Note: the PDK is modified. The flow below ran on IHP SG13G2 with a modified .lib file, in which the cells' delays, pin capacitances and power were randomly rescaled. The results are therefore not those of the original IHP SG13G2. The other PDK files (.lef, .gds, wire RC) are unchanged.

## src/rtl/pc_gen_if.sv

```systemverilog
// Fetch/redirect bus between the IF/EX stages and the program-counter unit.
// The pc_gen side uses the slave modport; the pipeline side uses master.
interface pc_gen_if #(
  parameter int unsigned XLEN  = 32,
  parameter int unsigned CNT_W = 16
);
  logic            fetch_ready;
  logic            branch_taken;
  logic [XLEN-1:0] branch_pc;
  logic [XLEN-1:0] branch_imm;
  logic            jump_valid;
  logic [XLEN-1:0] jump_target;
  logic            trap_valid;
  logic            call_i;
  logic            ret_i;
  logic [XLEN-1:0] pc_out;
  logic            pc_valid;
  logic            misalign_err;
  logic [CNT_W-1:0] redirect_count;
  logic            ras_empty;

  modport master (
    output fetch_ready, branch_taken, branch_pc, branch_imm, jump_valid,
           jump_target, trap_valid, call_i, ret_i,
    input  pc_out, pc_valid, misalign_err, redirect_count, ras_empty
  );

  modport slave (
    input  fetch_ready, branch_taken, branch_pc, branch_imm, jump_valid,
           jump_target, trap_valid, call_i, ret_i,
    output pc_out, pc_valid, misalign_err, redirect_count, ras_empty
  );
endinterface

```

## src/rtl/pc_gen.sv

```systemverilog
// Program-counter unit: boot hold, prioritised redirects (trap > branch > jump),
// alignment clearing, saturating redirect count. Optional return stack: PC_RAS_EN.
module pc_gen #(
  parameter int unsigned     XLEN         = 32,
  parameter logic [XLEN-1:0] RESET_VECTOR = 32'h0000_0000,
  parameter logic [XLEN-1:0] TRAP_VECTOR  = 32'h0000_0100,
  parameter int unsigned     INSTR_BYTES  = 4,
  parameter int unsigned     BOOT_CYCLES  = 2,
  parameter int unsigned     CNT_W        = 16,
  parameter int unsigned     RAS_DEPTH    = 4
) (
  input logic     clk,
  input logic     reset,
  pc_gen_if.slave bus
);

  localparam int unsigned     BOOT_W     = $clog2(BOOT_CYCLES + 1);
  localparam logic [XLEN-1:0] ALIGN_MASK = XLEN'(INSTR_BYTES - 1);
  localparam logic [XLEN-1:0] STEP       = XLEN'(INSTR_BYTES);
  localparam logic [CNT_W-1:0] CNT_MAX   = '1;

  typedef enum logic {S_BOOT, S_RUN} state_t;

  state_t           state_q, state_n;
  logic [BOOT_W-1:0] boot_q, boot_n;
  logic [XLEN-1:0]  pc_q, pc_n;
  logic             valid_q, valid_n;
  logic             mis_q, mis_n;
  logic [CNT_W-1:0] cnt_q, cnt_n;
  logic [XLEN-1:0]  target;
  logic [XLEN-1:0]  jump_dest;
  logic             redirect;
  logic             jump_sel;

  // Next-state and next-PC selection
  always_comb begin
    state_n  = state_q;
    boot_n   = boot_q;
    pc_n     = pc_q;
    valid_n  = valid_q;
    mis_n    = 1'b0;
    cnt_n    = cnt_q;
    target   = pc_q;
    redirect = 1'b0;
    jump_sel = 1'b0;
    case (state_q)
      S_BOOT: begin
        valid_n = 1'b0;
        if (boot_q <= BOOT_W'(1)) begin
          state_n = S_RUN;
          valid_n = 1'b1;
        end else begin
          boot_n = boot_q - BOOT_W'(1);
        end
      end
      S_RUN: begin
        valid_n = 1'b1;
        if (bus.trap_valid) begin
          target   = TRAP_VECTOR;
          redirect = 1'b1;
        end else if (bus.branch_taken) begin
          target   = bus.branch_pc + bus.branch_imm;
          redirect = 1'b1;
        end else if (bus.jump_valid) begin
          target   = jump_dest;
          redirect = 1'b1;
          jump_sel = 1'b1;
        end else if (bus.fetch_ready) begin
          pc_n = pc_q + STEP;
        end
        if (redirect) begin
          pc_n  = target & ~ALIGN_MASK;
          mis_n = |(target & ALIGN_MASK);
          if (cnt_q != CNT_MAX) cnt_n = cnt_q + CNT_W'(1);
        end
      end
    endcase
  end

  always_ff @(posedge clk) begin
    if (!reset) begin
      state_q <= S_BOOT;
      boot_q  <= BOOT_W'(BOOT_CYCLES);
      pc_q    <= RESET_VECTOR;
      valid_q <= 1'b0;
      mis_q   <= 1'b0;
      cnt_q   <= '0;
    end else begin
      state_q <= state_n;
      boot_q  <= boot_n;
      pc_q    <= pc_n;
      valid_q <= valid_n;
      mis_q   <= mis_n;
      cnt_q   <= cnt_n;
    end
  end

  assign bus.pc_out         = pc_q;
  assign bus.pc_valid       = valid_q;
  assign bus.misalign_err   = mis_q;
  assign bus.redirect_count = cnt_q;

`ifdef PC_RAS_EN
  localparam int unsigned PTR_W = (RAS_DEPTH > 1) ? $clog2(RAS_DEPTH) : 1;
  localparam int unsigned DEP_W = $clog2(RAS_DEPTH + 1);

  logic [XLEN-1:0]  ras_mem [RAS_DEPTH];
  logic [PTR_W-1:0] top_q, top_n, push_ptr;
  logic [DEP_W-1:0] depth_q, depth_n;
  logic             empty_q;
  logic             push, pop;

  // Call wins over return; a higher-priority redirect clears jump_sel
  assign push      = jump_sel & bus.call_i;
  assign pop       = jump_sel & bus.ret_i & ~bus.call_i & (depth_q != '0);
  assign push_ptr  = (top_q == PTR_W'(RAS_DEPTH - 1)) ? '0 : top_q + PTR_W'(1);
  assign jump_dest = (bus.ret_i && !bus.call_i && depth_q != '0) ? ras_mem[top_q]
                                                                 : bus.jump_target;

  always_comb begin
    top_n   = top_q;
    depth_n = depth_q;
    if (push) begin
      top_n = push_ptr;
      if (depth_q != DEP_W'(RAS_DEPTH)) depth_n = depth_q + DEP_W'(1);
    end else if (pop) begin
      top_n   = (top_q == '0) ? PTR_W'(RAS_DEPTH - 1) : top_q - PTR_W'(1);
      depth_n = depth_q - DEP_W'(1);
    end
  end

  always_ff @(posedge clk) begin
    if (!reset) begin
      top_q   <= '0;
      depth_q <= '0;
      empty_q <= 1'b1;
    end else begin
      top_q   <= top_n;
      depth_q <= depth_n;
      empty_q <= (depth_n == '0);
    end
  end

  // Full stack: the write wraps onto the oldest slot
  always_ff @(posedge clk) begin
    if (reset && push) ras_mem[push_ptr] <= pc_q + STEP;
  end

  assign bus.ras_empty = empty_q;
`else
  wire unused_ras = bus.call_i ^ bus.ret_i;
  assign jump_dest     = bus.jump_target;
  assign bus.ras_empty = 1'b1;
`endif

endmodule

```

## src/flat_wrapper.sv

```systemverilog
// flat-port wrapper written by rule: the top's interface ports become plain ports
module pc_gen_flat 
#(
  parameter int unsigned     XLEN         = 32,
  parameter logic [XLEN-1:0] RESET_VECTOR = 32'h0000_0000,
  parameter logic [XLEN-1:0] TRAP_VECTOR  = 32'h0000_0100,
  parameter int unsigned     INSTR_BYTES  = 4,
  parameter int unsigned     BOOT_CYCLES  = 2,
  parameter int unsigned     CNT_W        = 16,
  parameter int unsigned     RAS_DEPTH    = 4
)
  (clk, reset, bus_fetch_ready, bus_branch_taken, bus_branch_pc, bus_branch_imm, bus_jump_valid, bus_jump_target, bus_trap_valid, bus_call_i, bus_ret_i, bus_pc_out, bus_pc_valid, bus_misalign_err, bus_redirect_count, bus_ras_empty);
  pc_gen_if #(.XLEN(XLEN), .CNT_W(CNT_W)) bus_i ();
  input logic clk;
  input logic reset;
  input wire logic [$bits(bus_i.fetch_ready)-1:0] bus_fetch_ready;
  input wire logic [$bits(bus_i.branch_taken)-1:0] bus_branch_taken;
  input wire logic [$bits(bus_i.branch_pc)-1:0] bus_branch_pc;
  input wire logic [$bits(bus_i.branch_imm)-1:0] bus_branch_imm;
  input wire logic [$bits(bus_i.jump_valid)-1:0] bus_jump_valid;
  input wire logic [$bits(bus_i.jump_target)-1:0] bus_jump_target;
  input wire logic [$bits(bus_i.trap_valid)-1:0] bus_trap_valid;
  input wire logic [$bits(bus_i.call_i)-1:0] bus_call_i;
  input wire logic [$bits(bus_i.ret_i)-1:0] bus_ret_i;
  output wire logic [$bits(bus_i.pc_out)-1:0] bus_pc_out;
  output wire logic [$bits(bus_i.pc_valid)-1:0] bus_pc_valid;
  output wire logic [$bits(bus_i.misalign_err)-1:0] bus_misalign_err;
  output wire logic [$bits(bus_i.redirect_count)-1:0] bus_redirect_count;
  output wire logic [$bits(bus_i.ras_empty)-1:0] bus_ras_empty;
  assign bus_i.fetch_ready = bus_fetch_ready;
  assign bus_i.branch_taken = bus_branch_taken;
  assign bus_i.branch_pc = bus_branch_pc;
  assign bus_i.branch_imm = bus_branch_imm;
  assign bus_i.jump_valid = bus_jump_valid;
  assign bus_i.jump_target = bus_jump_target;
  assign bus_i.trap_valid = bus_trap_valid;
  assign bus_i.call_i = bus_call_i;
  assign bus_i.ret_i = bus_ret_i;
  assign bus_pc_out = bus_i.pc_out;
  assign bus_pc_valid = bus_i.pc_valid;
  assign bus_misalign_err = bus_i.misalign_err;
  assign bus_redirect_count = bus_i.redirect_count;
  assign bus_ras_empty = bus_i.ras_empty;
  pc_gen #(.XLEN(XLEN), .RESET_VECTOR(RESET_VECTOR), .TRAP_VECTOR(TRAP_VECTOR), .INSTR_BYTES(INSTR_BYTES), .BOOT_CYCLES(BOOT_CYCLES), .CNT_W(CNT_W), .RAS_DEPTH(RAS_DEPTH)) u_core (.clk(clk), .reset(reset), .bus(bus_i));
endmodule
```

## config.mk

```make
export PLATFORM = ihp-sg13g2
export DESIGN_NAME = pc_gen_flat
export DESIGN_NICKNAME = d
export VERILOG_FILES = /design/src/rtl/pc_gen_if.sv /design/src/rtl/pc_gen.sv /design/src/flat_wrapper.sv
export SDC_FILE = /design/constraint.sdc
export NUM_CORES = 1
export LEC_CHECK = 0
export ABC_CLOCK_PERIOD_IN_PS = 2200
export BUFFER_PORTS_ARGS = -buffer_cell sg13g2_buf_2
export CORE_MARGIN = 20
export CORE_UTILIZATION = 50
export DETAILED_ROUTE_END_ITERATION = 16
export GPL_ROUTABILITY_DRIVEN = 0
export LIB_FILES = /design/modified/sg13g2_stdcell_typ_1p20V_25C.lib
export PLACE_DENSITY = 0.77
export SLEW_MARGIN = 20
export SYNTH_ARGS = -nofsm -noshare
export SYNTH_HDL_FRONTEND = slang
export SYNTH_SLANG_ARGS = --single-unit
```

## constraint.sdc

```tcl
create_clock -name clk -period 2.2 [get_ports clk]
set_input_delay 0.33 -clock clk [delete_from_list [all_inputs] [get_ports clk]]
set_output_delay 0.33 -clock clk [all_outputs]
set_load 0.05 [all_outputs]
```

## ihp-sg13g2_excerpts/config.mk

```make
# Excerpt of ihp-sg13g2/config.mk
# The design's config.mk overrides what is set with ?=.
export DONT_USE_CELLS += \
sg13g2_lgcp_1 \
sg13g2_sighold \
sg13g2_slgcp_1 \
sg13g2_dfrbp_2
export CORE_MARGIN ?= 17.5
export PLACE_DENSITY ?= 0.65
export MIN_ROUTING_LAYER    ?= Metal2
export MAX_ROUTING_LAYER    ?= Metal5
```

## ihp-sg13g2_excerpts/tech.lef

```lef
# Excerpt of ihp-sg13g2/lef/sg13g2_tech.lef
LAYER Metal2
  TYPE ROUTING ;
  DIRECTION VERTICAL ;
  PITCH 0.48 ;
  WIDTH 0.20 ;
END Metal2
LAYER Metal3
  TYPE ROUTING ;
  DIRECTION HORIZONTAL ;
  PITCH 0.42 ;
  WIDTH 0.20 ;
END Metal3
LAYER Metal4
  TYPE ROUTING ;
  DIRECTION VERTICAL ;
  PITCH 0.48 ;
  WIDTH 0.20 ;
END Metal4
LAYER Metal5
  TYPE ROUTING ;
  DIRECTION HORIZONTAL ;
  PITCH 0.42 ;
  WIDTH 0.20 ;
END Metal5
# Excerpt of ihp-sg13g2/lef/sg13g2_stdcell.lef
SITE CoreSite
  CLASS CORE ;
  SIZE 0.48 BY 3.78 ;
END CoreSite
```

## ihp-sg13g2_excerpts/setRC.tcl

```tcl
# Excerpt of ihp-sg13g2/setRC.tcl
# kohm/um and pF/um, for estimates until the routed wires are extracted.
set_layer_rc -layer Metal2 -resistance 2.53519E-03 -capacitance 1.69121E-04
set_layer_rc -layer Metal3 -resistance 1.54329E-03 -capacitance 1.82832E-04
set_layer_rc -layer Metal4 -resistance 6.31424E-04 -capacitance 1.66454E-04
set_layer_rc -layer Metal5 -resistance 6.84051E-04 -capacitance 8.57431E-05
set_wire_rc -signal -resistance 2.07259E-03 -capacitance 1.73072E-04
set_wire_rc -clock -resistance 2.48603E-03 -capacitance 1.44812E-04
```

## ihp-sg13g2_excerpts/modified/cells.lib

```liberty
/* modified .lib: these are not the original PDK's values */
/* An excerpt, not the whole library; the values are the modified ones that the flow read. Cells:
   for some kinds of gate, the type with the most total area after synthesis (run 1). It also covers
   part of the worst setup path after synthesis (run 1). Delay tables are given for some arcs of
   that path, cut to the rows and columns near its slews and loads. Of an arc's conditions, only
   those that set its delay on the path are kept. Further tables are examples, with their first few
   index points only. Other cells, attributes and tables are omitted. */
/* /design/modified/sg13g2_stdcell_typ_1p20V_25C.lib (modified) */
library (sg13g2_stdcell_typ_1p20V_25C) {
  delay_model : table_lookup;
  capacitive_load_unit (1,pf);
  leakage_power_unit : "1pW";
  time_unit : "1ns";
  voltage_unit : "1V";
  nom_voltage : 1.2;
  power_lut_template (POWER_7x7ds1) {
    variable_1 : input_transition_time;
    variable_2 : total_output_net_capacitance;
  }
  lu_table_template (TIMING_DELAY_7x7ds1) {
    variable_1 : input_net_transition;
    variable_2 : total_output_net_capacitance;
  }
  power_lut_template (passive_POWER_7x1ds1) {
    variable_1 : input_transition_time;
  }
  cell (sg13g2_a21oi_1) {
    area : 9.072;
    cell_leakage_power : 200.335;
    pin (Y) {
      direction : "output";
      function : "!((A1*A2)+B1)";
    }
    pin (A1) {
      direction : "input";
      capacitance : 0.00298378;
    }
    pin (A2) {
      direction : "input";
      capacitance : 0.003019;
    }
    pin (B1) {
      direction : "input";
      capacitance : 0.00284951;
    }
  }
  cell (sg13g2_a22oi_1) {
    area : 10.8486;
    pin (Y) {
      direction : "output";
      function : "!((A1*A2)+(B1*B2))";
      timing () {
        related_pin : "B1";
        timing_sense : negative_unate;
        timing_type : combinational;
        when : "(A1 * !A2)";
        cell_rise (TIMING_DELAY_7x7ds1) {
          index_1 ("0.0186, 0.0966");
          index_2 ("0.001, 0.0234, 0.039");
          values ( \
            "0.051311, 0.170357, 0.251537", \
            "0.0788342, 0.202704, 0.284136" \
          );
        }
      }
    }
    pin (A1) {
      direction : "input";
      capacitance : 0.00307257;
    }
    pin (A2) {
      direction : "input";
      capacitance : 0.00306473;
    }
    pin (B1) {
      direction : "input";
      capacitance : 0.00300749;
    }
    pin (B2) {
      direction : "input";
      capacitance : 0.00298524;
    }
  }
  cell (sg13g2_and2_1) {
    area : 9.072;
    cell_leakage_power : 188.526;
    pin (X) {
      direction : "output";
      function : "(A*B)";
    }
    pin (A) {
      direction : "input";
      capacitance : 0.00289852;
    }
    pin (B) {
      direction : "input";
      capacitance : 0.00289118;
    }
  }
  cell (sg13g2_and4_2) {
    area : 16.3296;
    pin (X) {
      direction : "output";
      function : "(A*B*C*D)";
      timing () {
        related_pin : "D";
        timing_sense : positive_unate;
        timing_type : combinational;
        cell_rise (TIMING_DELAY_7x7ds1) {
          index_1 ("0.0186, 0.0966");
          index_2 ("0.001, 0.0468, 0.078");
          values ( \
            "0.105834, 0.168173, 0.198098", \
            "0.123858, 0.186432, 0.216556" \
          );
        }
      }
    }
    pin (A) {
      direction : "input";
      capacitance : 0.00270598;
    }
    pin (B) {
      direction : "input";
      capacitance : 0.00284154;
    }
    pin (C) {
      direction : "input";
      capacitance : 0.00283904;
    }
    pin (D) {
      direction : "input";
      capacitance : 0.00284669;
    }
  }
  cell (sg13g2_buf_1) {
    area : 7.2576;
    cell_leakage_power : 236.078;
    pin (X) {
      direction : "output";
      function : "A";
      timing () {
        related_pin : "A";
        timing_sense : positive_unate;
        timing_type : combinational;
        cell_rise (TIMING_DELAY_7x7ds1) {
          index_1 ("0.0186, 0.0966, 0.174");
          index_2 ("0.001, 0.0234");
          values ( \
            "0.0352876, 0.0818736", \
            "0.0589118, 0.105952", \
            "0.0736895, 0.121253" \
          );
        }
      }
    }
    pin (A) {
      direction : "input";
      capacitance : 0.00251236;
    }
  }
  cell (sg13g2_dfrbpq_1) {
    area : 48.9888;
    cell_leakage_power : 1255.87;
    pin (Q) {
      direction : "output";
      function : "IQ";
      timing () {
        related_pin : "CLK";
        timing_sense : non_unate;
        timing_type : rising_edge;
        cell_rise (TIMING_DELAY_7x7ds1) {
          index_1 ("0.0186, 0.0966");
          index_2 ("0.0648, 0.108, 0.18");
          values ( \
            "0.272761, 0.36959, 0.530923", \
            "0.303463, 0.400356, 0.561793" \
          );
        }
      }
    }
    pin (CLK) {
      direction : "input";
      capacitance : 0.00315744;
      internal_power () {
        rise_power (passive_POWER_7x1ds1) {
          index_1 ("0.0186, 0.0966");
          values ( \
            "0.0167911, 0.016204" \
          );
        }
      }
    }
    pin (D) {
      direction : "input";
      capacitance : 0.00161837;
    }
    pin (RESET_B) {
      direction : "input";
      capacitance : 0.00579879;
    }
    ff (IQ,IQN) {
      clear : "RESET_B'";
      clocked_on : "CLK";
      next_state : "D";
    }
  }
  cell (sg13g2_inv_1) {
    area : 5.4432;
    cell_leakage_power : 78.124;
    pin (Y) {
      direction : "output";
      function : "!(A)";
      timing () {
        related_pin : "A";
        timing_sense : negative_unate;
        timing_type : combinational;
        cell_rise (TIMING_DELAY_7x7ds1) {
          index_1 ("0.0186, 0.0966, 0.174");
          index_2 ("0.001, 0.0234");
          values ( \
            "0.0133671, 0.055183", \
            "0.0258917, 0.0827964", \
            "0.0321485, 0.10467" \
          );
        }
      }
    }
    pin (A) {
      direction : "input";
      capacitance : 0.00332624;
    }
  }
  cell (sg13g2_mux2_1) {
    area : 18.144;
    cell_leakage_power : 448.337;
    pin (X) {
      direction : "output";
      function : "(!S*A0)+(S*A1)";
      timing () {
        related_pin : "A0";
        timing_sense : positive_unate;
        timing_type : combinational;
        cell_rise (TIMING_DELAY_7x7ds1) {
          index_1 ("0.0186, 0.0966");
          index_2 ("0.001, 0.0234, 0.039");
          values ( \
            "0.0754296, 0.142855, 0.185236", \
            "0.109336, 0.177079, 0.219553" \
          );
        }
      }
    }
    pin (A0) {
      direction : "input";
      capacitance : 0.00305861;
    }
    pin (A1) {
      direction : "input";
      capacitance : 0.00317307;
    }
    pin (S) {
      direction : "input";
      capacitance : 0.00555534;
    }
  }
  cell (sg13g2_nand2_1) {
    area : 7.2576;
    cell_leakage_power : 158.429;
    pin (Y) {
      direction : "output";
      function : "!(A*B)";
    }
    pin (A) {
      direction : "input";
      capacitance : 0.0032611;
    }
    pin (B) {
      direction : "input";
      capacitance : 0.00336528;
    }
  }
  cell (sg13g2_nand2b_1) {
    area : 9.072;
    pin (Y) {
      direction : "output";
      function : "!(!A_N*B)";
      timing () {
        related_pin : "A_N";
        timing_sense : positive_unate;
        timing_type : combinational;
        cell_rise (TIMING_DELAY_7x7ds1) {
          index_1 ("0.0186, 0.0966, 0.174");
          index_2 ("0.001, 0.0234");
          values ( \
            "0.0593825, 0.134022", \
            "0.0974029, 0.172693", \
            "0.121381, 0.19736" \
          );
        }
      }
    }
    pin (A_N) {
      direction : "input";
      capacitance : 0.00253366;
    }
    pin (B) {
      direction : "input";
      capacitance : 0.00341867;
    }
  }
  cell (sg13g2_nor2_1) {
    area : 7.2576;
    cell_leakage_power : 126.044;
    pin (Y) {
      direction : "output";
      function : "!(A+B)";
    }
    pin (A) {
      direction : "input";
      capacitance : 0.0035576;
    }
    pin (B) {
      direction : "input";
      capacitance : 0.0034153;
    }
  }
  cell (sg13g2_nor3_2) {
    area : 16.3296;
    pin (Y) {
      direction : "output";
      function : "!(A+B+C)";
      timing () {
        related_pin : "C";
        timing_sense : negative_unate;
        timing_type : combinational;
        cell_rise (TIMING_DELAY_7x7ds1) {
          index_1 ("0.0966, 0.174, 0.3294, 0.6408");
          index_2 ("0.001, 0.0468, 0.078");
          values ( \
            "0.0570125, 0.231928, 0.345047", \
            "0.0687087, 0.257027, 0.3701", \
            "0.0847782, 0.305703, 0.422206", \
            "0.108001, 0.385325, 0.517972" \
          );
        }
      }
    }
    pin (A) {
      direction : "input";
      capacitance : 0.00673884;
    }
    pin (B) {
      direction : "input";
      capacitance : 0.00672961;
    }
    pin (C) {
      direction : "input";
      capacitance : 0.00651906;
    }
  }
  cell (sg13g2_o21ai_1) {
    area : 9.072;
    cell_leakage_power : 210.222;
    pin (Y) {
      direction : "output";
      function : "!((A1+A2)*B1)";
      timing () {
        related_pin : "B1";
        timing_sense : negative_unate;
        timing_type : combinational;
        when : "(!A1 * A2)";
        cell_fall (TIMING_DELAY_7x7ds1) {
          index_1 ("0.0186, 0.0966");
          index_2 ("0.001, 0.0234");
          values ( \
            "0.0241207, 0.0990826", \
            "0.0405418, 0.130275" \
          );
        }
      }
      internal_power () {
        related_pin : "B1";
        rise_power (POWER_7x7ds1) {
          index_1 ("0.0186, 0.0966, 0.174");
          index_2 ("0.001, 0.0234");
          values ( \
            "0.00222672, 0.00290197", \
            "0.00202507, 0.00259164", \
            "0.00222003, 0.00240144" \
          );
        }
      }
    }
    pin (A1) {
      direction : "input";
      capacitance : 0.00367499;
    }
    pin (A2) {
      direction : "input";
      capacitance : 0.00364125;
    }
    pin (B1) {
      direction : "input";
      capacitance : 0.0034985;
    }
  }
  cell (sg13g2_or2_1) {
    area : 9.072;
    cell_leakage_power : 178.087;
    pin (X) {
      direction : "output";
      function : "(A+B)";
      timing () {
        related_pin : "A";
        timing_sense : positive_unate;
        timing_type : combinational;
        cell_rise (TIMING_DELAY_7x7ds1) {
          index_1 ("0.0186, 0.0966, 0.174");
          index_2 ("0.001, 0.0234, 0.039");
          values ( \
            "0.0631307, 0.137022, 0.185667", \
            "0.104754, 0.179231, 0.227936", \
            "0.131597, 0.207048, 0.255706" \
          );
        }
      }
    }
    pin (A) {
      direction : "input";
      capacitance : 0.001975;
    }
    pin (B) {
      direction : "input";
      capacitance : 0.0018377;
    }
  }
  cell (sg13g2_tiehi) {
    area : 7.2576;
    cell_leakage_power : 114.971;
    pin (L_HI) {
      direction : "output";
      function : "1";
    }
  }
  cell (sg13g2_xnor2_1) {
    area : 14.5152;
    cell_leakage_power : 401.22;
    pin (Y) {
      direction : "output";
      function : "!(A^B)";
      timing () {
        related_pin : "B";
        timing_sense : positive_unate;
        timing_type : combinational;
        when : "A";
        cell_fall (TIMING_DELAY_7x7ds1) {
          index_1 ("0.0966, 0.174");
          index_2 ("0.001, 0.0234");
          values ( \
            "0.0977205, 0.185764", \
            "0.117263, 0.206394" \
          );
        }
      }
      internal_power () {
        related_pin : "B";
        rise_power (POWER_7x7ds1) {
          index_1 ("0.0186, 0.0966");
          index_2 ("0.001, 0.0234");
          values ( \
            "0.0153525, 0.0152887", \
            "0.0147017, 0.015006" \
          );
        }
      }
    }
    pin (A) {
      direction : "input";
      capacitance : 0.00607153;
    }
    pin (B) {
      direction : "input";
      capacitance : 0.00549537;
    }
  }
}
```

Results with the modified .lib:
* Use of the excerpt's cells after synthesis (run 1)
Instances and area:
- dfrbpq_1 | number 50, area 2449.4 µm²
- xnor2_1 | number 54, area 783.8 µm²
- o21ai_1 | number 65, area 589.7 µm²
- nor2_1 | number 67, area 486.3 µm²
- a21oi_1 | number 50, area 453.6 µm²
- nand2_1 | number 55, area 399.2 µm²
- a22oi_1 | number 31, area 336.3 µm²
- buf_1 | number 33, area 239.5 µm²
- and2_1 | number 22, area 199.6 µm²
- inv_1 | number 26, area 141.5 µm²
- mux2_1 | number 7, area 127.0 µm²
- nand2b_1 | number 13, area 117.9 µm²
- or2_1 | number 12, area 108.9 µm²
- and4_2 | number 1, area 16.3 µm²
- nor3_2 | number 1, area 16.3 µm²
- tiehi | number 1, area 7.3 µm²
- other types (19) | number 170, area 2008.5 µm²
- all cells | number 658, area 8481.1 µm²

* Cell delays on the worst setup path before layout (run 1)
No wires, ideal clock.
Start of the path: path type reg2reg, clock arrival at the launching flip-flop 0.0000 ns
Arc by arc:
- dfrbpq_1 | timing arc CLK to Q, transitions rise to rise, input transition 0.0000 ns, fanout 6, load 0.0675 pF, cell delay 0.2716 ns, output arrival 0.2716 ns
- nand4_1 | timing arc B to Y, transitions rise to fall, input transition 0.2268 ns, fanout 3, load 0.0105 pF, cell delay 0.2412 ns, output arrival 0.5127 ns
- nor3_1 | timing arc B to Y, transitions fall to rise, input transition 0.1941 ns, fanout 1, load 0.0029 pF, cell delay 0.1096 ns, output arrival 0.6223 ns
- and4_2 | timing arc D to X, transitions rise to rise, input transition 0.0791 ns, fanout 3, load 0.0127 pF, cell delay 0.1357 ns, output arrival 0.7580 ns
- nand4_1 | timing arc D to Y, transitions rise to fall, input transition 0.0408 ns, fanout 3, load 0.0151 pF, cell delay 0.2315 ns, output arrival 0.9895 ns
- nor3_2 | timing arc C to Y, transitions fall to rise, input transition 0.2517 ns, fanout 4, load 0.0162 pF, cell delay 0.1445 ns, output arrival 1.1340 ns
- nand4_1 | timing arc D to Y, transitions rise to fall, input transition 0.1356 ns, fanout 1, load 0.0055 pF, cell delay 0.1761 ns, output arrival 1.3101 ns
- xnor2_1 | timing arc B to Y, transitions fall to fall, input transition 0.1448 ns, fanout 1, load 0.0029 pF, cell delay 0.1173 ns, output arrival 1.4274 ns
- a22oi_1 | timing arc B1 to Y, transitions fall to rise, input transition 0.0514 ns, fanout 1, load 0.0026 pF, cell delay 0.0714 ns, output arrival 1.4988 ns
- nand2b_1 | timing arc A_N to Y, transitions rise to rise, input transition 0.0599 ns, fanout 1, load 0.0036 pF, cell delay 0.0882 ns, output arrival 1.5870 ns
- o21ai_1 | timing arc B1 to Y, transitions rise to fall, input transition 0.0377 ns, fanout 1, load 0.0016 pF, cell delay 0.0304 ns, output arrival 1.6173 ns
At the end point: arrival time 1.6173 ns, data required time 2.1031 ns, path slack 0.4857 ns

Results with the modified .lib:
==> impl_metrics.json, run 1 <==
{
  "seq_area_frac_synth_pct": 28.9,
  "period_minus_slack_ns": 1.87,
  "cts_tree": "built",
  "reg2reg_to": "u_core.bus.pc_out[31]",
  "min-delay-start": "u_core.boot_q[1]",
  "die-width_um": 170,
  "syn_to_final_growth_pct": 20.4,
  "nFillCells": 921,
  "diodes": 0,
  "die_height_um": 170,
  "worstPathRequired_ns": 2.27,
  "critPathBufInv": 0,
  "timing.final.crit_share_pct": 84.9,
  "drv_fanout": 0,
  "drcViolationCount": 0,
  "fin_util_pct": 63.0,
  "grt-ovfl-total": 0,
  "nNetsFinal": 960,
  "synth_top_area_share_pct": 28.9,
  "setup_viol": 0,
  "drive_gt1_share_pct": 19.3,
  "ir_drop_uv": 4710,
  "reg2reg_from": "u_core.bus.pc_out[12]",
  "synth_largest_area_cell": "dfrbpq_1",
  "start_util_pct": 52.3,
  "cts_sinks": 50,
  "slew_headroom_pct": 85.3,
  "synth_cell_types": 35,
  "synth_area_mm2": 0.00848,
  "synth_area_per_cell_um2": 12.9,
  "vias": 5005,
  "status": "finished, final reports clean",
  "first_global_vias": 5096,
  "ant_nets": 0,
  "drt-metal2-wl_um": 11100,
  "reg2reg_depth": 10,
  "cp_max_fo": 6,
  "wl_metal3_um": 8740,
  "cpLargestDelayFamily": "simple AND/OR/NAND/NOR gates",
  "drt_iter0_drc": 260,
  "grt_max_degree": 9,
  "grt_use_total_pct": 9.49,
  "synth-seq-cells": 50,
  "grt_setup_unrepaired": "false",
  "finalHoldWorstSlack_ns": 0.260,
  "drv_cap": 0,
  "port_buffers": 149,
  "wl_metal4_um": 550,
  "cts_buffer_depth": 2,
  "p_leak_nw": 830,
  "cpMaxStageDelayCell": "nand4_1",
  "cellPowerDensity_mw_per_mm2": 300,
  "grt_antenna_before_repair": 0,
  "netlist_instances": 658,
  "whs_endpoint": "u_core.boot_q[1]",
  "cts-resized-gates": 0,
  "pre_cts_ws_ns": 0.241,
  "clk_pin_slew_ns": 0.04,
  "htree_levels": 3,
  "endpoint_kind": "flip-flop",
  "hold_depth": 2,
  "hold_viol_final": 0,
  "hold_class": "flip-flop to flip-flop",
  "slew_violations": 0,
  "postCtsSetupBuffers": 0,
  "setup_slack_ns": 0.332,
  "post_drt_wl_per_cell_um": 23.8,
  "crit_arrival_ns": 1.94,
  "rrSetupSlack_ns": 0.33,
  "cts_buffers": 9,
  "grt_pass1_wl_um": 32000,
  "crit_path_cell_trace": "nand4_1 -> nor3_1 -> and4_2 -> nand4_1 -> nor3_2 -> nand4_1 -> xnor2_1 -> a22oi_1 -> nand2b_1 -> o21ai_1",
  "yosysWarnings": 1,
  "die-area_mm2": 0.0290,
  "crit_path_frequent_cell": "nand4_1",
  "critPathLaunchType": "flip-flop",
  "worst_pin_slew_ns": 0.368,
  "dpl.hpwl_um": 17300,
  "synth_area_leaders": "dfrbpq_1 (29%), xnor2_1 (9.2%), o21ai_1 (7.0%)",
  "cpPeakStageDelay_ns": 0.31,
  "tap_cells": 0,
  "ios": 155,
  "clock_latency_ns": 0.16,
  "avgViaCountPerCell": 5.82,
  "cts_hold_buf": 0,
  "fin_tns_setup_ns": 0,
  "clock.fmax_mhz": 535,
  "crit_type": "flip-flop to flip-flop",
  "dr.pass1.iters": 4,
  "wl_um": 20400,
  "rows": 33,
  "finClkSkew_ns": 0.00584,
  "cts-root-buf": "buf_4",
  "core-area_mm2": 0.0162
}
-- logic make-up after synthesis --
group                     count (synthesis)  share of synthesized area [%]
AOI/OAI and AO/OA                       175                           21.0
xor gates and xnor gates                 88                           15.1
buffers and inverters                    65                           5.67
DFF                                      50                           28.9
muxes                                     7                           1.50
other                                     2                          0.171
and+or+nand+nor                         271                           27.7
-- worst min-delay path, cell delays in order, from the launching register on --
cell and delay (ns):
dfrbpq_1 0.15, o21ai_1 0.03, nand2_1 0.05
-- sequential cells by signal (all words and copies together), names as in the netlist --
register and count:
u_core.bus.redirect_count 16, u_core.bus.pc_valid 1, u_core.bus.misalign_err 1, u_core.boot_q 2, u_core.bus.pc_out 30
-- report_power, final --
group | switching [mW] | internal [mW]
Clock | 0.226 | 0.182
Combinational | 0.358 | 0.330
Sequential | 0.0263 | 1.94
Total | 0.610 | 2.45
-- layer usage --
layer / global-route usage, % / vias to the layer above / share of wire (%)
Metal1: - / 2679 / -
Metal2: 24.8 / 2221 / 55
Metal3: 14.4 / 105 / 43
Metal4: 0.0159 / 0 / 2.7
Metal5: 0 / - / 0
-- area by class of cell --
class	count	area [um^2]	share of cell area (%)
Multi-Input combinational cell	541	5540	54.2
Sequential cell	50	2450	24.0
Timing Repair Buffer	175	1540	15.1
Tie cell	53	385	3.76
Inverter	26	142	1.39
Clock buffer	9	131	1.28
Clock inverter	6	32.7	0.320
-- through the flow --
| step | instance area (um^2) | cells | total power, mW |
|---|---|---|---|
| after detailed placement | 10100 | 845 | 2.67 |
| final | 10200 | 860 | 3.06 |
| after global placement | 10100 | 845 | 2.66 |
| after floorplan | 8850 | 709 | 2.47 |
| after CTS | 10200 | 860 | 3.08 |
| after global routing | 10200 | 860 | 3.17 |
-- worst max-delay path by stage --
stage | startpoint | endpoint | slack [ns] | cells after the start
after CTS | u_core.bus.pc_out[12] | u_core.bus.pc_out[31] | 0.34 | 10
after floorplan | u_core.bus.pc_out[12] | u_core.bus.pc_out[31] | 0.49 | 10
after detailed placement | bus_branch_pc[0] | u_core.bus.pc_out[24] | 0.24 | 11
final | u_core.bus.pc_out[12] | u_core.bus.pc_out[31] | 0.33 | 10
after global placement | bus_branch_pc[0] | u_core.bus.pc_out[24] | 0.29 | 11
after global routing | u_core.bus.pc_out[12] | u_core.bus.pc_out[31] | 0.18 | 10
-- cell usage after synthesis, drive strengths merged --
library cell	number
nor2	68
o21ai	65
nand2	57
xnor2	54
a21oi	53
dfrbpq	50
buf	39
nand3	35
xor2	34
a22oi	31
inv	26
and2	22
a221oi	17
nor3	17
nand4	14
nand2b	13
nor2b	13
or2	12
a21o	9
mux2	7
nor4	6
and3	5
and4	5
or3	3
nand3b	1
tiehi	1
tielo	1
-- layout by cell type, fill, tap and decap left out --
cell | Yosys | final
and4_1 | 4 | 4
or2_1 | 12 | 12
o21ai_1 | 65 | 65
buf_1 | 33 | 26
and4_2 | 1 | 1
xnor2_1 | 54 | 54
nand3_1 | 35 | 35
nand2_1 | 55 | 55
nor2_1 | 67 | 67
nor3_1 | 16 | 16
nand3b_1 | 1 | 1
buf_4 | 3 | 9
nor4_1 | 6 | 6
dfrbpq_1 | 50 | 50
nand4_1 | 14 | 14
a22oi_1 | 31 | 31
mux2_1 | 7 | 7
a21o_1 | 9 | 9
and2_1 | 22 | 22
tiehi | 1 | 51
a21oi_1 | 50 | 50
nor3_2 | 1 | 1
a21oi_2 | 3 | 3
xor2_1 | 34 | 34
nand2b_1 | 13 | 13
nor2b_1 | 13 | 13
inv_1 | 26 | 32
buf_2 | 1 | 149
and3_1 | 5 | 5
or3_1 | 3 | 3
nand2_2 | 2 | 2
tielo | 1 | 2
a221oi_1 | 17 | 17
nor2_2 | 1 | 1
Note: power is estimated with default switching activity, not from simulation.
==> run 2, diff against run 1 <==
ABC_CLOCK_PERIOD_IN_PS = 1700   (was 2200)
PLACE_DENSITY = 0.8   (was 0.77)
clock period = 1.7 ns   (was 2.2 ns; I/O delays follow)
Results with the modified .lib:
==> impl_metrics.json, run 2 (same netlist as run 1, synthesis figures left out) <==
{
  "fin_util_pct": 63.8,
  "clock_latency_ns": 0.17,
  "ios": 155,
  "post_drt_wl_per_cell_um": 23.9,
  "crit_arrival_ns": 1.66,
  "most-common-layout-cells": "buf_2 (152), nor2_1 (67), o21ai_1 (65), nand2_1 (55), xnor2_1 (54)",
  "critPathBufInv": 1,
  "worst_pin_slew_ns": 0.363,
  "cellPowerDensity_mw_per_mm2": 387,
  "crit_type": "flip-flop to flip-flop",
  "worstPathRequired_ns": 1.77,
  "htree_levels": 3,
  "clk_pin_slew_ns": 0.04,
  "nFillCells": 884,
  "cts_tree": "built",
  "cpPeakStageDelay_ns": 0.20,
  "cts_sinks": 50,
  "first_global_vias": 5082,
  "reg2reg_from": "u_core.bus.pc_out[12]",
  "dr.pass1.iters": 5,
  "cts_buffer_depth": 2,
  "largest_reg_flops": 30,
  "p_leak_nw": 824,
  "period_minus_slack_ns": 1.58,
  "grt_setup_unrepaired": "false",
  "die-area_mm2": 0.0290,
  "cpLargestDelayFamily": "simple AND/OR/NAND/NOR gates",
  "final_cells": 878,
  "startpoint": "u_core.bus.pc_out[12]",
  "timing.final.crit_share_pct": 93.1,
  "ir_drop_uv": 6510,
  "setup_viol": 0,
  "cts_buffers": 9,
  "dpl.hpwl_um": 17600,
  "start_util_pct": 52.3,
  "slew_violations": 0,
  "fin_tns_setup_ns": 0,
  "min-delay-start": "reset",
  "status": "finished, final reports clean",
  "dpl.cell_count": 861,
  "drcViolationCount": 0,
  "grt_pass1_wl_um": 32300,
  "port_buffers": 149,
  "wl_um": 21000,
  "diodes": 0,
  "critPathLaunchType": "flip-flop",
  "rows": 33,
  "clock.fmax_mhz": 632,
  "hold_viol_final": 0,
  "core-area_mm2": 0.0162,
  "crit_path_cell_trace": "nand4_1 -> nor3_1 -> and4_2 -> nand4_1 -> buf_1 -> nor3_2 -> nand4_1 -> xnor2_1 -> a22oi_1 -> nand2b_1 -> o21ai_1",
  "hold_class": "input pin to flip-flop",
  "tap_cells": 0,
  "drv_fanout": 0,
  "avgViaCountPerCell": 5.86,
  "nNetsFinal": 977,
  "syn_to_final_growth_pct": 22.1,
  "layout.cells.most_common": "buf_2",
  "slew_headroom_pct": 85.5,
  "drv_cap": 0,
  "vias": 5149,
  "die-width_um": 170,
  "ant_nets": 0,
  "grt-ovfl-total": 0,
  "drive_gt1_share_pct": 19.7,
  "finClkSkew_ns": 0.00585,
  "cpMaxStageDelayCell": "nand4_1",
  "crit_path_frequent_cell": "nand4_1",
  "grt_use_total_pct": 9.68,
  "finalHoldWorstSlack_ns": 0.246,
  "grt_max_degree": 9,
  "endpoint_kind": "flip-flop",
  "die_height_um": 170,
  "cts-root-buf": "buf_4",
  "cp_max_fo": 6,
  "grt_antenna_before_repair": 0,
  "drt_iter0_drc": 286
}
-- run 2: cell count changes in the layout (fill, tap and decap cells not counted), sizes merged --
cell	delta
buf	+18
-- run 2: timing repair --
item	in CTS	in global routing
hold buffers	0	0
hold endpoints to repair	0	0
setup endpoints to repair	0	4
resized for setup	0	0
setup buffers	0	1
-- run 2: tightest hold or removal path, stage by stage --
cell	delay, ns
buf_2	0.07
o21ai_1	0.04
inv_1	0.02
-- run 2: cell type report --
cell class	count	area, um^2	area share, %
Clock buffer	10	138	1.33
Clock inverter	6	32.7	0.315
Inverter	26	142	1.37
Multi-Input combinational cell	541	5540	53.5
Sequential cell	50	2460	23.7
Tie cell	53	385	3.71
Timing Repair Buffer	192	1670	16.1
-- run 2: stage by stage --
step	setup slack (ns)	area (um^2)	power, mW
finish	0.118	10400	4.01
global route	0.00961	10400	4.14
CTS	0.120	10400	4.00
detailed placement	-0.0382	10200	3.47
global placement	0.0153	10200	3.45
floorplan	0.00228	8860	3.20
-- run 2: where the power goes --
part | switching (mW) | total [mW] | internal (mW)
Clock | 0.299 | 0.543 | 0.244
Sequential | 0.0341 | 2.55 | 2.51
Combinational | 0.475 | 0.914 | 0.438
Total | 0.809 | 4.01 | 3.20
-- run 2: final timing paths --
kind                                                 endpoint  cells past startpoint  slack (ns)
worst min-delay path            u_core.bus.redirect_count[15]                      3        0.25
worst max-delay path                    u_core.bus.pc_out[31]                     11        0.12
worst min register to register               u_core.boot_q[1]                      2        0.26
worst max register to register          u_core.bus.pc_out[31]                     11        0.12
-- run 2: per-layer routing --
| metal | track usage, % | up-vias | routed length, um |
|---|---|---|---|
| Metal1 | - | 2712 | - |
| Metal2 | 25.7 | 2306 | 11500 |
| Metal3 | 14.3 | 131 | 8850 |
| Metal4 | 0.0634 | 0 | 641 |
| Metal5 | 0 | - | 0 |
==> run 3, diff against run 2 <==
ABC_CLOCK_PERIOD_IN_PS = 2029   (was 1700)
PLACE_DENSITY = 0.77   (was 0.8)
clock period = 2.03 ns   (was 1.7 ns; I/O delays follow)
Results with the modified .lib:
==> impl_metrics.json, run 3 (same netlist as run 1, synthesis figures left out) <==
{
  "die-width_um": 170,
  "syn_to_final_growth_pct": 20.5,
  "tap_cells": 0,
  "drive_gt1_share_pct": 19.3,
  "hold_class": "flip-flop to flip-flop",
  "timing.final.crit_share_pct": 90.1,
  "worstPathRequired_ns": 2.10,
  "dpl_cell_area_mm2": 0.0101,
  "grt-ovfl-total": 0,
  "drt-metal2-wl_um": 11100,
  "drcViolationCount": 0,
  "crit_arrival_ns": 1.90,
  "crit_type": "flip-flop to flip-flop",
  "drt_iter0_drc": 310,
  "ir_drop_uv": 3310,
  "nNetsFinal": 961,
  "min-delay-start": "u_core.boot_q[1]",
  "htree_levels": 3,
  "drv_cap": 0,
  "cts_buffers": 9,
  "wl_metal4_um": 782,
  "slew_headroom_pct": 83.7,
  "grt_pass1_wl_um": 32100,
  "port_buffers": 149,
  "status": "finished, final reports clean",
  "cp_max_fo": 5,
  "worst_pin_slew_ns": 0.408,
  "fin_tns_setup_ns": 0,
  "p_leak_nw": 819,
  "hold_viol_final": 0,
  "cts_tree": "built",
  "grt_max_degree": 9,
  "most-common-layout-cells": "buf_2 (149), nor2_1 (67), o21ai_1 (65), nand2_1 (55), xnor2_1 (54)",
  "vias": 5040,
  "dr.pass1.iters": 4,
  "wl_um": 20800,
  "finClkSkew_ns": 0.00368,
  "ant_nets": 0,
  "cellPowerDensity_mw_per_mm2": 325,
  "cts_buffer_depth": 2,
  "cpMaxStageDelayCell": "nand4_1",
  "first_global_vias": 5056,
  "start_util_pct": 52.3,
  "clk_pin_slew_ns": 0.04,
  "crit_path_frequent_cell": "nand4_1",
  "setup_viol": 0,
  "die_height_um": 170,
  "wl_metal3_um": 8900,
  "grt_setup_unrepaired": "false",
  "crit_path_cell_trace": "nand4_1 -> buf_1 -> nor3_1 -> and4_2 -> nand4_1 -> nor3_2 -> nand4_1 -> xnor2_1 -> a22oi_1 -> nand2b_1 -> o21ai_1",
  "rows": 33,
  "startpoint": "u_core.bus.pc_out[14]",
  "cts-resized-gates": 0,
  "die-area_mm2": 0.0290,
  "endpoint_kind": "flip-flop",
  "dpl.hpwl_um": 17500,
  "reg2reg_from": "u_core.bus.pc_out[14]",
  "drv_fanout": 0,
  "grt_antenna_before_repair": 0,
  "critPathLaunchType": "flip-flop",
  "slew_violations": 0,
  "total_power_mw": 3.32,
  "avgViaCountPerCell": 5.85,
  "postCtsSetupBuffers": 0,
  "cts_hold_buf": 0,
  "grt_use_total_pct": 9.60,
  "core-area_mm2": 0.0162,
  "cpPeakStageDelay_ns": 0.29,
  "cts-root-buf": "buf_4",
  "diodes": 0,
  "clock.fmax_mhz": 546,
  "period_minus_slack_ns": 1.83,
  "post_drt_wl_per_cell_um": 24.2,
  "largest_reg_flops": 30,
  "final_cell_area_mm2": 0.0102,
  "cts_sinks": 50,
  "clock_latency_ns": 0.16,
  "layout.cells.most_common": "buf_2",
  "ios": 155
}
## run 3: cell count changes in the layout (fill, tap and decap cells not counted)
| cell | previous run | this run |
|---|---|---|
| dfrbpq_1 | 46 | 50 |
| dfrbpq_2 | 4 | 0 |
| buf_1 | 41 | 27 |
| buf_2 | 152 | 149 |
## run 3: final timing paths
| path | endpoint | slack (ns) | depth (start not counted) |
|---|---|---|---|
| worst max-delay path | u_core.bus.pc_out[31] | 0.20 | 11 |
| worst min-delay path | u_core.boot_q[1] | 0.26 | 2 |
| worst max register to register | u_core.bus.pc_out[31] | 0.20 | 11 |
| worst min register to register | u_core.boot_q[1] | 0.26 | 2 |
## run 3: final cells by class
class	count	area, um^2
Multi-Input combinational cell	541	5540
Clock inverter	6	32.7
Inverter	26	142
Sequential cell	50	2450
Timing Repair Buffer	176	1550
Tie cell	53	385
Clock buffer	9	131
Fill cell	928	6000
## run 3: power breakdown
group | total (mW) | internal [mW] | switching (mW)
Sequential | 2.13 | 2.10 | 0.0299
Combinational | 0.748 | 0.357 | 0.390
Clock | 0.443 | 0.198 | 0.245
Total | 3.32 | 2.66 | 0.665
## run 3: metal layers
layer,part of all wire [%],vias up,global-route usage [%]
Metal1,-,2671,-
Metal2,53,2234,25.2
Metal3,43,133,14.3
Metal4,3.8,2,0.285
Metal5,0.067,-,0
## run 3: worst max-delay path, delay by kind of cell (launching register included)
kind            cells  cell delay (ns)
simple gates        7             1.20
flops               1             0.20
xor+xnor            1             0.13
compound gates      2             0.11
buf+inv             1             0.09
## run 3: through the flow
step | util (%) | std cells | worst slack [ns] | hold WS, ns
finish | 63.0 | 861 | 0.200 | 0.264
floorplan | - | 709 | 0.316 | 0.236
global placement | 62.0 | 846 | 0.151 | 0.246
detailed placement | 62.0 | 846 | 0.0857 | 0.257
global route | 63.0 | 861 | 0.0677 | 0.273
CTS | 63.0 | 861 | 0.213 | 0.266
